## src/rtl/clk_freq_monitor.sv

```systemverilog
// ---------------------------------------------------------------------------
// clk_freq_monitor
//
// Counts rising edges of an asynchronous clock (MON_CLK) over a fixed window
// of CLK cycles, reports each window's count with range faults, and runs a
// hysteretic lock qualifier over the stream of window results.
//
// Ports
//   CLK         in   system clock, all logic on its rising edge
//   RESET       in   synchronous, active-high reset (priority over EN)
//   EN          in   monitor enable; low clears the window and the lock state
//   MON_CLK     in   monitored clock, asynchronous to CLK
//   LOCK        out  monitored clock qualified (FSM in LOCKED or HOLD)
//   MEAS_COUNT  out  edge count of the last completed window
//   MEAS_VALID  out  one-cycle pulse when a new window result is loaded
//   FAULT_HI    out  last window count was above EXP_MAX
//   FAULT_LO    out  last window count was below EXP_MIN
// ---------------------------------------------------------------------------
module clk_freq_monitor #(
    parameter int CNT_W         = 16,
    parameter int WINDOW_CYCLES = 1000,
    parameter int EXP_MIN       = 9,
    parameter int EXP_MAX       = 11,
    parameter int LOCK_COUNT    = 4,
    parameter int UNLOCK_COUNT  = 2
) (
    input  logic             CLK,
    input  logic             RESET,
    input  logic             EN,
    input  logic             MON_CLK,
    output logic             LOCK,
    output logic [CNT_W-1:0] MEAS_COUNT,
    output logic             MEAS_VALID,
    output logic             FAULT_HI,
    output logic             FAULT_LO
);

    localparam int               WIN_W    = $clog2(WINDOW_CYCLES);
    localparam logic [WIN_W-1:0] WIN_LAST = WIN_W'(WINDOW_CYCLES - 1);
    localparam logic [CNT_W-1:0] CNT_MAX  = '1;

    typedef enum logic [1:0] {
        UNLOCKED,
        ACQUIRE,
        LOCKED,
        HOLD
    } state_t;

    // -----------------------------------------------------------------------
    // Synchronizer and rising-edge detect; runs independently of EN so the
    // pipeline is already settled when a window starts.
    // -----------------------------------------------------------------------
    logic sync1, sync2, hist;
    logic edge_pulse;

    // NOTE: sequential state uses non-blocking assignments so every flop
    // samples pre-edge values, regardless of statement order.
    always_ff @(posedge CLK) begin
        if (RESET) begin
            sync1 <= 1'b0;
            sync2 <= 1'b0;
            hist  <= 1'b0;
        end else begin
            sync1 <= MON_CLK;
            sync2 <= sync1;
            hist  <= sync2;
        end
    end

    assign edge_pulse = sync2 & ~hist;

    // -----------------------------------------------------------------------
    // Window and edge counters
    // -----------------------------------------------------------------------
    logic [WIN_W-1:0] win_cnt;
    logic [CNT_W-1:0] edge_cnt;
    logic [CNT_W-1:0] closing_count;
    logic             terminal;
    logic             in_range;

    assign terminal = EN && (win_cnt == WIN_LAST);

    // Edge count including this cycle's pulse, saturating; on the terminal
    // cycle this is the value the closing window reports.
    assign closing_count = (edge_pulse && (edge_cnt != CNT_MAX)) ? edge_cnt + 1'b1
                                                                 : edge_cnt;

    assign in_range = (closing_count >= CNT_W'(EXP_MIN)) &&
                      (closing_count <= CNT_W'(EXP_MAX));

    always_ff @(posedge CLK) begin
        if (RESET) begin
            win_cnt    <= '0;
            edge_cnt   <= '0;
            MEAS_COUNT <= '0;
            MEAS_VALID <= 1'b0;
            FAULT_HI   <= 1'b0;
            FAULT_LO   <= 1'b0;
        end else if (!EN) begin
            // Results of the last completed window stay visible while idle.
            win_cnt    <= '0;
            edge_cnt   <= '0;
            MEAS_VALID <= 1'b0;
        end else begin
            MEAS_VALID <= terminal;
            if (terminal) begin
                win_cnt    <= '0;
                edge_cnt   <= '0;
                MEAS_COUNT <= closing_count;
                FAULT_HI   <= (closing_count > CNT_W'(EXP_MAX));
                FAULT_LO   <= (closing_count < CNT_W'(EXP_MIN));
            end else begin
                win_cnt    <= win_cnt + 1'b1;
                edge_cnt   <= closing_count;
            end
        end
    end

    // -----------------------------------------------------------------------
    // Lock qualifier FSM; advances only on window results.
    // -----------------------------------------------------------------------
    state_t     state_q, state_d;
    logic [7:0] good_q, good_d;
    logic [7:0] bad_q, bad_d;

    always_ff @(posedge CLK) begin
        if (RESET || !EN) begin
            state_q <= UNLOCKED;
            good_q  <= '0;
            bad_q   <= '0;
            LOCK    <= 1'b0;
        end else begin
            state_q <= state_d;
            good_q  <= good_d;
            bad_q   <= bad_d;
            // Registered from the next state so LOCK moves with MEAS_VALID.
            LOCK    <= (state_d == LOCKED) || (state_d == HOLD);
        end
    end

    // NOTE: every output of this block is defaulted first, so no path can
    // leave a variable unassigned and infer a latch.
    always_comb begin
        state_d = state_q;
        good_d  = good_q;
        bad_d   = bad_q;
        if (terminal) begin
            unique case (state_q)
                UNLOCKED: begin
                    if (in_range) begin
                        if (LOCK_COUNT == 1) begin
                            state_d = LOCKED;
                            good_d  = '0;
                        end else begin
                            state_d = ACQUIRE;
                            good_d  = 8'd1;
                        end
                    end
                end
                ACQUIRE: begin
                    if (in_range) begin
                        if (good_q + 8'd1 == 8'(LOCK_COUNT)) begin
                            state_d = LOCKED;
                            good_d  = '0;
                        end else begin
                            good_d  = good_q + 8'd1;
                        end
                    end else begin
                        state_d = UNLOCKED;
                        good_d  = '0;
                    end
                end
                LOCKED: begin
                    if (!in_range) begin
                        if (UNLOCK_COUNT == 1) begin
                            state_d = UNLOCKED;
                            bad_d   = '0;
                        end else begin
                            state_d = HOLD;
                            bad_d   = 8'd1;
                        end
                    end
                end
                HOLD: begin
                    if (in_range) begin
                        state_d = LOCKED;
                        bad_d   = '0;
                    end else if (bad_q + 8'd1 == 8'(UNLOCK_COUNT)) begin
                        state_d = UNLOCKED;
                        bad_d   = '0;
                    end else begin
                        bad_d   = bad_q + 8'd1;
                    end
                end
                default: state_d = UNLOCKED;
            endcase
        end
    end

endmodule
```

## config.mk

```make
export PLATFORM = asap7
export DESIGN_NAME = clk_freq_monitor
export DESIGN_NICKNAME = d
export VERILOG_FILES = /design/src/rtl/clk_freq_monitor.sv
export SDC_FILE = /design/constraint.sdc
export NUM_CORES = 1
export LEC_CHECK = 0
export BUFFER_PORTS_ARGS = -buffer_cell BUFx2_ASAP7_75t_R
export CORE_MARGIN = 2
export CORE_UTILIZATION = 60
export CORNER = BC
export CTS_CLUSTER_SIZE = 8
export DETAILED_ROUTE_END_ITERATION = 12
export GPL_TIMING_DRIVEN = 0
export PLACE_DENSITY = 0.81
export SKIP_CTS_REPAIR_TIMING = 1
export SYNTH_ARGS = -nofsm -noshare
export SYNTH_HDL_FRONTEND = slang
export SYNTH_SLANG_ARGS = --single-unit
```

## constraint.sdc

```tcl
# times in ps, capacitances in fF
create_clock -name CLK -period 322 [get_ports CLK]
set_input_delay 64.4 -clock CLK [delete_from_list [all_inputs] [get_ports CLK]]
set_output_delay 64.4 -clock CLK [all_outputs]
set_load 3 [all_outputs]
```

==> impl_metrics.json, run 1 <==
{
  "status": "complete, no violations",
  "switching_power_mw": 0.135,
  "synth-compound-area-share_pct": 18.2,
  "tightest_slew_ps": 62.2,
  "dp_cells": 481,
  "slew_headroom_pct": 80.6,
  "start_util_pct": 61.7,
  "seqPwrFrac_pct": 54.9,
  "postRouteWirelength_um": 860,
  "yosys-top-cells-area": "DFFHQNx1 (39%), NAND2x1 (5.8%), AND2x2 (5.7%)",
  "grt_pass1_wl_um": 1410,
  "htree_levels": 3,
  "min_period_ps": 321,
  "drc_errors": 0,
  "cts_sinks": 66,
  "port_buffers": 23,
  "cp-end-kind": "flop",
  "fin_util_pct": 70.4,
  "switching_share_pct": 24.0,
  "drtIter0Drc": 68,
  "die_h_um": 13.1,
  "fmax_mhz": 3110,
  "p_comb_share_pct": 2.4,
  "grt_pass1_vias": 3217,
  "drive_gt1_share_pct": 39.5,
  "path_cells": "BUFx6f -> OR5x1 -> OR5x1 -> OR5x1 -> XOR2x2 -> OR5x1 -> BUFx6f -> OR5x1 -> OA22x2 -> OAI21x1",
  "leakage_nw": 39.1,
  "numCtsBuffers": 9,
  "place_congestion": 0.547,
  "via_per_inst": 6.71,
  "clk_latency_ps": 48,
  "postSynthCellCount": 392,
  "power.total_mw": 0.563,
  "ys_seq_elements": 66,
  "critical_path_class": "reg2reg",
  "power_density_nw_per_um2": 9960,
  "slowest_delay_ps": 41,
  "clkPwrFrac_pct": 42.8,
  "syn_avg_cell_area_sq_um": 0.126,
  "power.internal_mw": 0.428,
  "path_max_fanout": 8,
  "synth_top_area_share_pct": 38.8,
  "slew_viol_final": 0,
  "postRouteAntennaNets": 0,
  "cp-start-kind": "flop",
  "cp_slowest_cell": "DFFHQNx1",
  "ios": 24,
  "finalHoldViolCount": 0,
  "cap_violations": 0,
  "clkSlewWorstSetupHoldPaths_ps": 28,
  "areaGrowthSynthToFinish_pct": 14.2,
  "grt_max_degree": 13,
  "cts.path.max_buffers": 2,
  "gr-total-overflow": 0,
  "fin_setup_tns_ps": 0,
  "wire_per_inst_um": 1.67,
  "rows": 33,
  "dp_worst_setup_slack_ps": -10.9,
  "setup_viol": 0,
  "period_share_pct": 99.7,
  "synth_simple_gate_area_share_pct": 31.1,
  "synth_top_cell_by_area": "DFFHQNx1",
  "syn_area_sq_um": 49.5,
  "min_path_type": "in2reg",
  "fp.coreArea_sq_um": 80.4,
  "rsz0062_at_grt": "yes",
  "worstPathArrival_ps": 356,
  "synth_nets": 396,
  "ys.warnings.count": 1,
  "finClkSkew_ps": 4.66,
  "ys_types": 29,
  "synthAdderAreaFrac_pct": 0,
  "cp_data_required_time_ps": 357,
  "firstDrtPassIters": 4,
  "cts_root_buf": "BUFx2",
  "die_w_um": 13.1,
  "nNetsFinal": 447,
  "die_area_sq_um": 171,
  "nFillCells": 408,
  "ir_drop_uv": 2860,
  "synth_comb_area_leader": "simple AND/OR/NAND/NOR gates",
  "cpMostUsedCell": "OR5x1",
  "num_vias": 3449,
  "tritoncts": "built",
  "grt_usage_pct": 6.31,
  "dp_hpwl_um": 605,
  "yosysSeqAreaShare_pct": 38.8,
  "setup_ws_ps": 0.819,
  "final_cells": 514,
  "synth_xor_xnor_area_share_pct": 4.86,
  "diodes": 0
}
[sequential cells by signal, indices dropped and copies added, names as in the netlist]
name,count
state_q,1
FAULT_HI,1
win_cnt,10
sync2,1
hist,1
sync1,1
MEAS_COUNT,16
FAULT_LO,1
bad_q,8
edge_cnt,16
MEAS_VALID,1
good_q,8
LOCK,1
[layout make-up]
type	count	area [sq um]	share of cell area [%]
multi-input combinational	262	26.8	47.4
sequential	66	19.3	34.1
timing repair buffer	40	3.22	5.70
inverter	48	2.10	3.71
tap	66	1.92	3.40
clock buffer	12	1.44	2.55
buffer	16	1.40	2.47
clock inverter	4	0.350	0.619
[worst max-delay path, delay by kind of cell (launching register included)]
family,cells,cell delay [ps]
compound gates,2,29
flops,1,41
simple gates,5,180
buf+inv,2,33
xor+xnor,1,23
[synthesized netlist by cell type]
cell,instances
AND2x2,32
AND3x1,23
AND4x1,6
AO211x2,1
AO21x1,12
AO22x1,1
AOI211x1,1
AOI21x1,2
AOI221x1,1
AOI22x1,1
BUFx2,13
BUFx6f,3
DFFHQNx1,66
INVx1,48
NAND2x1,33
NAND3x1,1
NOR2x1,25
OA211x2,20
OA21x2,20
OA22x2,1
OA31x2,1
OAI21x1,18
OR2x2,9
OR2x6,1
OR3x1,15
OR4x1,15
OR5x1,8
XNOR2x2,3
XOR2x2,12
[metal layers]
metal,track usage (%),vias to the layer above,routed length (um)
M1,-,1429,-
M2,13.3,1869,334
M3,13.2,121,442
M4,2.48,30,64
M5,1.55,0,18
M6,0,0,0
M7,0,-,0
[metrics by stage]
| step | area, sq um | hold WS, ps |
|---|---|---|
| after floorplan | 49.5 | 32.4 |
| after global placement | 53.1 | 32.8 |
| after detailed placement | 53.1 | 33.2 |
| after CTS | 54.9 | 25.1 |
| after global routing | 56.6 | 22.8 |
| final | 56.6 | 26.3 |
[cell usage in the layout (no fill, tap or decap), types with 14 or more instances in the layout]
cell | Yosys | routed
AND2x2 | 32 | 32
AND3x1 | 23 | 23
BUFx2 | 13 | 44
BUFx3 | 0 | 17
DFFHQNx1 | 66 | 63
INVx1 | 48 | 48
NAND2x1 | 33 | 33
NOR2x1 | 25 | 25
OA211x2 | 20 | 20
OA21x2 | 20 | 20
OAI21x1 | 18 | 18
OR3x1 | 15 | 14
OR4x1 | 15 | 14
[path summary, 6_finish.rpt]
kind	from	end	slack, ps	cells past startpoint
worst max-delay path	edge_cnt[3]	good_q[1]	0.8	10
worst min-delay path	RESET	FAULT_LO	26	2
worst max register to register	edge_cnt[3]	good_q[1]	0.8	10
worst min register to register	sync1	sync2	34	1
[cells by family (layout without fill, tap and decap cells)]
group,count (synthesis),count (layout)
xor+xnor,15,15
flops,66,66
buf+inv,64,120
simple gates,168,168
compound gates,79,79
[power groups by stage]
stage          logic [mW]  registers (mW)  clock network (mW)
3_3_place_gp       0.0124           0.322                   0
2_1_floorplan     0.00933           0.322                   0
5_1_grt            0.0140           0.309               0.253
6_report           0.0134           0.309               0.241
4_1_cts            0.0125           0.309               0.241
3_5_place_dp       0.0124           0.322                   0
(Power assumes the default switching activity.)
==> run 2, diff against run 1 <==
--- a/config.mk
+++ b/config.mk
@@ -5,6 +5,7 @@
 export SDC_FILE = /design/constraint.sdc
 export NUM_CORES = 1
 export LEC_CHECK = 0
+export ABC_AREA = 1
 export BUFFER_PORTS_ARGS = -buffer_cell BUFx2_ASAP7_75t_R
 export CORE_MARGIN = 2
 export CORE_UTILIZATION = 60
@@ -12,7 +13,8 @@
 export CTS_CLUSTER_SIZE = 8
 export DETAILED_ROUTE_END_ITERATION = 12
 export GPL_TIMING_DRIVEN = 0
-export PLACE_DENSITY = 0.81
+export PLACE_DENSITY = 0.8
+export REMOVE_ABC_BUFFERS = 1
 export SKIP_CTS_REPAIR_TIMING = 1
 export SYNTH_ARGS = -nofsm -noshare
 export SYNTH_HDL_FRONTEND = slang
==> constraint.sdc (replaced) <==
# times in ps, capacitances in fF
create_clock -name CLK -period 310 [get_ports CLK]
set_input_delay 62 -clock CLK [delete_from_list [all_inputs] [get_ports CLK]]
set_output_delay 62 -clock CLK [all_outputs]
set_load 3 [all_outputs]
==> run 2 against run 1 <==
Effect of this change: maximum frequency is 4.9% higher; largest power group unchanged; count of clock-buffer cells in the layout up 1; highest routed layer unchanged; critical endpoint is now bad_q[7]; register-to-register slack better by 3 ps; sequential power up 4%; non-clock buffer count up 14; core utilization is 2.5 points higher; clock skew down 0.12 ps; synthesized cell count up 30%.
==> impl_metrics.json, run 2 <==
{
  "final_common_cell": "INVx1",
  "syn_avg_cell_area_sq_um": 0.119,
  "yosysSeqAreaShare_pct": 31.7,
  "critical_path_class": "reg2reg",
  "die_w_um": 14.1,
  "htree_levels": 3,
  "finClkSkew_ps": 4.54,
  "grt_pass1_wl_um": 1650,
  "gr-total-overflow": 0,
  "cp_data_required_time_ps": 350,
  "min_period_ps": 306,
  "clk_latency_ps": 49,
  "cts.path.max_buffers": 2,
  "syn_area_sq_um": 60.7,
  "fmax_mhz": 3270,
  "ir_drop_uv": 5450,
  "nFillCells": 487,
  "diodes": 0,
  "grt_pass1_vias": 3720,
  "place_congestion": 0.563,
  "status": "complete, no violations",
  "areaGrowthSynthToFinish_pct": 16.7,
  "ys.warnings.count": 1,
  "synthArstFlopShare_pct": 0,
  "die_area_sq_um": 198,
  "setup_ws_ps": 3.92,
  "worstPathArrival_ps": 346,
  "yosys-top-cells-area": "DFFHQNx1 (32%), NAND2x1 (9.1%), NOR2x1 (8.4%)",
  "postRouteAntennaNets": 0,
  "final_cell_mix": "INVx1 (85), NOR2x1 (56), NAND2x1 (56), DFFHQNx1 (55), BUFx3 (40)",
  "synth_top_cell_by_area": "DFFHQNx1",
  "min_path_type": "in2reg",
  "finalHoldViolCount": 0,
  "hp-start": "RESET",
  "dp_worst_setup_slack_ps": -53.2,
  "worstRegToRegCells": 15,
  "place_area_sq_um": 63.5,
  "drive_gt1_share_pct": 38.3,
  "reg2reg_slack_ps": 4,
  "reg_top3": "MEAS_COUNT x16, edge_cnt x16, win_cnt x10",
  "cap_violations": 0,
  "die_h_um": 14.1,
  "firstDrtPassIters": 2,
  "ys_types": 29,
  "ios": 24,
  "tightest_slew_ps": 153,
  "grt_max_degree": 28,
  "rr_startpoint": "edge_cnt[10]",
  "drtIter0Drc": 72,
  "cp-end-kind": "flop",
  "leakage_nw": 50.8,
  "synth_top_area_share_pct": 31.7,
  "hold_depth": 2,
  "hold_path_end": "sync2",
  "cts_sinks": 66,
  "synth-main-ff-cell": "DFFHQNx1",
  "nNetsFinal": 581,
  "r2r-end": "bad_q[7]",
  "ys_top_cells_by_count": "INVx1 (87), DFFHQNx1 (66), NAND2x1 (63), NOR2x1 (58)",
  "cp-start-kind": "flop",
  "postRouteWirelength_um": 1110,
  "path_max_fanout": 7,
  "clkSlewWorstSetupHoldPaths_ps": 28,
  "period_share_pct": 98.7,
  "wire_per_inst_um": 1.70,
  "dp_hpwl_um": 726,
  "tritoncts": "built",
  "via_per_inst": 6.37,
  "num_vias": 4169,
  "drc_errors": 0,
  "start_util_pct": 62.5,
  "postLayoutCellArea_sq_um": 70.8,
  "rows": 36,
  "slew_headroom_pct": 52.3,
  "port_buffers": 23,
  "cts_root_buf": "BUFx2",
  "numCtsBuffers": 9,
  "ys_seq_elements": 66,
  "slew_viol_final": 0,
  "postSynthCellCount": 509,
  "fp.coreArea_sq_um": 97.1,
  "grt_usage_pct": 6.36,
  "synthMostInstantiatedCell": "INVx1",
  "power_density_nw_per_um2": 8750,
  "setup_viol": 0
}
==> run 2: cell types whose count changed after synthesis, moves of 7 or more <==
cell     previous run  this run
NOR3x1              0         7
OA21x2             20        35
XOR2x2             12        20
OA211x2            20         1
OR4x1              15         4
AOI21x1             2        30
OR2x2               9         0
NOR2x2              0         7
NOR2x1             25        58
OR3x1              15         1
NAND2x1            33        63
INVx1              48        87
==> run 2: worst max path at each step <==
stage / start / endpoint / cells after the start
4_1_cts: edge_cnt[0] / bad_q[3] / 15
3_5_place_dp: edge_cnt[0] / bad_q[1] / 14
3_3_place_gp: edge_cnt[5] / bad_q[7] / 12
2_1_floorplan: edge_cnt[5] / bad_q[1] / 12
5_1_grt: edge_cnt[10] / good_q[2] / 14
6_report: edge_cnt[10] / bad_q[7] / 15
==> run 2: critical path, stage by stage (launching register included) <==
cell	delay (ps)
DFFHQNx1	49
NOR2x1	16
NAND2x1	18
NOR2x1	17
AOI21x1	23
BUFx12	28
NAND2x2	7
OAI21x1	10
NOR2x2	17
NAND3x2	24
NOR3x2	18
INVx4	10
OAI21x1	10
BUFx6f	18
AO21x1	17
NOR2x1	8
==> run 2: routing by layer <==
layer,part of all wire [%],wire length [um],vias to the layer above,GRT usage [%]
M4,10,115,25,3.06
M5,1.2,13,0,1.37
M6,0,0,0,0
M1,-,-,1726,-
M2,36,401,2209,14.2
M7,0,0,-,0
M3,52,582,209,12.4
==> run 2: kinds of logic after synthesis <==
family | after synthesis | synth area share (%)
AO/OA/AOI/OAI | 103 | 18.4
XOR/XNOR | 24 | 6.35
buffers and inverters | 103 | 8.58
flip-flops | 66 | 31.7
AND/OR/NAND/NOR | 213 | 35.0
==> run 2: layout make-up <==
class                   count  area, sq um  area share, %
flip-flops and latches     66         19.4           27.4
repair buffers             70         6.25           8.84
inverters                  90         4.04           5.71
multi-input cells         340         36.9           52.2
clock inverters             3        0.277          0.391
clock buffers              13         1.76           2.49
well taps                  72         2.10           2.97
==> run 2: power by group <==
part	internal, mW	leakage, nW	switching (mW)	total [mW]
clock	0.147	1.69	0.134	0.281
sequential	0.320	11.4	0.000953	0.321
combinational	0.00535	37.7	0.0124	0.0178
total	0.472	50.8	0.147	0.619
==> run 2: per-stage QoR <==
step | util (%) | total power [mW] | hold slack (ps) | cells | TNS (ps)
6_report | 72.9 | 0.619 | 22.5 | 654 | 0
5_1_grt | 72.9 | 0.632 | 18.4 | 654 | -92.4
4_1_cts | 67.5 | 0.618 | 21.3 | 608 | -846
3_5_place_dp | 65.4 | 0.349 | 33.7 | 592 | -988
3_3_place_gp | 65.1 | 0.348 | 33.0 | 591 | -1214
2_1_floorplan | - | 0.345 | 32.4 | 496 | -560
==> run 3, diff against run 2 <==
--- a/config.mk
+++ b/config.mk
@@ -5,7 +5,6 @@
 export SDC_FILE = /design/constraint.sdc
 export NUM_CORES = 1
 export LEC_CHECK = 0
-export ABC_AREA = 1
 export BUFFER_PORTS_ARGS = -buffer_cell BUFx2_ASAP7_75t_R
 export CORE_MARGIN = 2
 export CORE_UTILIZATION = 60
@@ -13,7 +12,7 @@
 export CTS_CLUSTER_SIZE = 8
 export DETAILED_ROUTE_END_ITERATION = 12
 export GPL_TIMING_DRIVEN = 0
-export PLACE_DENSITY = 0.8
+export PLACE_DENSITY = 0.81
 export REMOVE_ABC_BUFFERS = 1
 export SKIP_CTS_REPAIR_TIMING = 1
 export SYNTH_ARGS = -nofsm -noshare
==> constraint.sdc (replaced) <==
# times in ps, capacitances in fF
create_clock -name CLK -period 328 [get_ports CLK]
set_input_delay 65.6 -clock CLK [delete_from_list [all_inputs] [get_ports CLK]]
set_output_delay 65.6 -clock CLK [all_outputs]
set_load 3 [all_outputs]
==> run 3 against run 2 <==
Effect of this change: core utilization down 5.7 points; first-iteration DRC count is 17% lower; global-route usage decreased by 0.44 points; final cell count fell by 25%; via count shrank 23%; flip-flop and latch count unchanged; register-to-register slack improved by 4 ps; die area down 13%; largest power group unchanged.
==> impl_metrics.json, run 3 (synthesis gave the netlist of run 1 again) <==
{
  "numCtsBuffers": 9,
  "final_cell_mix": "DFFHQNx1 (63), INVx1 (48), NAND2x1 (33), AND2x2 (32), BUFx2 (32)",
  "final_common_cell": "DFFHQNx1",
  "port_buffers": 23,
  "setup_viol": 0,
  "hold_slack_ps": 26.5,
  "grt_pass1_vias": 3074,
  "tritoncts": "built",
  "cts_sinks": 66,
  "min_path_type": "in2reg",
  "m3_usage_pct": 12.2,
  "leakage_nw": 35.5,
  "busiest_layer": "M2",
  "via_per_inst": 6.52,
  "cts_root_buf": "BUFx2",
  "use_m2_pct": 12.5,
  "firstDrtPassIters": 4,
  "ir_drop_uv": 2260,
  "rsz0062_at_grt": "no",
  "finClkSkew_ps": 4.32,
  "dp_hpwl_um": 557,
  "place_area_sq_um": 51.8,
  "postLayoutCellArea_sq_um": 54.0,
  "status": "complete, no violations",
  "drtIter0Drc": 60,
  "finalHoldViolCount": 0,
  "cap_violations": 0,
  "grt_max_degree": 38,
  "slew_viol_final": 0,
  "grt_pass1_wl_um": 1340,
  "wire_per_inst_um": 1.57,
  "nNetsFinal": 423,
  "dp_cells": 465,
  "final_cells": 490,
  "fin_setup_tns_ps": 0,
  "drc_errors": 0,
  "multi_input_area_sq_um": 26.9,
  "clk_latency_ps": 46,
  "fp.coreArea_sq_um": 80.4,
  "worstPathArrival_ps": 358,
  "fmax_mhz": 3120,
  "areaGrowthSynthToFinish_pct": 8.95,
  "critical_path_class": "reg2reg",
  "min_period_ps": 320,
  "rows": 33,
  "nFillCells": 431,
  "start_util_pct": 61.7,
  "cp-start-kind": "flop",
  "gr-total-overflow": 0,
  "clkSlewWorstSetupHoldPaths_ps": 27,
  "fin_util_pct": 67.2,
  "postRouteAntennaNets": 0,
  "slew_headroom_pct": 26.5,
  "die_h_um": 13.1,
  "place_congestion": 0.521,
  "cp-end-kind": "flop",
  "ios": 24,
  "power_density_nw_per_um2": 9140,
  "path_max_fanout": 9,
  "die_w_um": 13.1,
  "num_vias": 3197,
  "grt_usage_pct": 5.92,
  "reg2reg_slack_ps": 8,
  "reg_top3": "MEAS_COUNT x16, edge_cnt x16, win_cnt x10",
  "postRouteWirelength_um": 769,
  "diodes": 0,
  "seqCellArea_sq_um": 19.3,
  "tightest_slew_ps": 235,
  "period_share_pct": 97.7,
  "drive_gt1_share_pct": 36.3,
  "cp_data_required_time_ps": 366,
  "htree_levels": 3,
  "die_area_sq_um": 171,
  "m4_usage_pct": 2.36,
  "cts.path.max_buffers": 2
}
-- run 3: changes by cell type in the layout (fill, tap and decap cells not counted), sizes merged, moves of 14 or more --
cell / change
OA211: +19
INV: -41
NAND2: -34
NOR2: -40
OR3: +14
OA21: -15
AOI21: -28
BUF: -39
-- run 3: layout make-up --
class	instances	share of cell area, %
clock inverter	4	0.540
clock buffer	12	1.86
inverter	48	3.89
multi-input combinational	262	49.8
sequential	66	35.7
timing repair buffer	32	4.57
tap	66	3.57
-- run 3: worst paths after layout --
check,start,endpoint,depth (start not counted)
max,edge_cnt[1],good_q[1],8
min,RESET,FAULT_LO,2
max reg2reg,edge_cnt[1],good_q[1],8
min reg2reg,sync1,sync2,1
-- run 3: per-stage QoR --
step / total power, mW / setup WS [ps]
final: 0.493 / 7.61
after global routing: 0.505 / 0.416
after CTS: 0.494 / -12.4
after detailed placement: 0.327 / -11.6
after global placement: 0.326 / -9.72
after floorplan: 0.324 / 10.1
-- run 3: layer usage --
layer  vias to the layer above  wire [um]
M2                        1692        302
M4                          24         51
M6                           0          0
M5                           0         19
M7                           -          0
M3                         100        396
M1                        1381          -
-- run 3: where the power goes --
part / switching, mW / internal [mW]
clock: 0.114 / 0.0648
combinational: 0.00749 / 0.00379
sequential: 0.00139 / 0.302
-- run 3: worst max-delay path: stages (launching register included) --
cell	delay, ps
DFFHQNx1	51
OR3x2	36
OR5x1	47
OR5x1	37
XOR2x2	23
OR5x2	46
OR5x1	39
OA22x2	24
OAI21x1	5
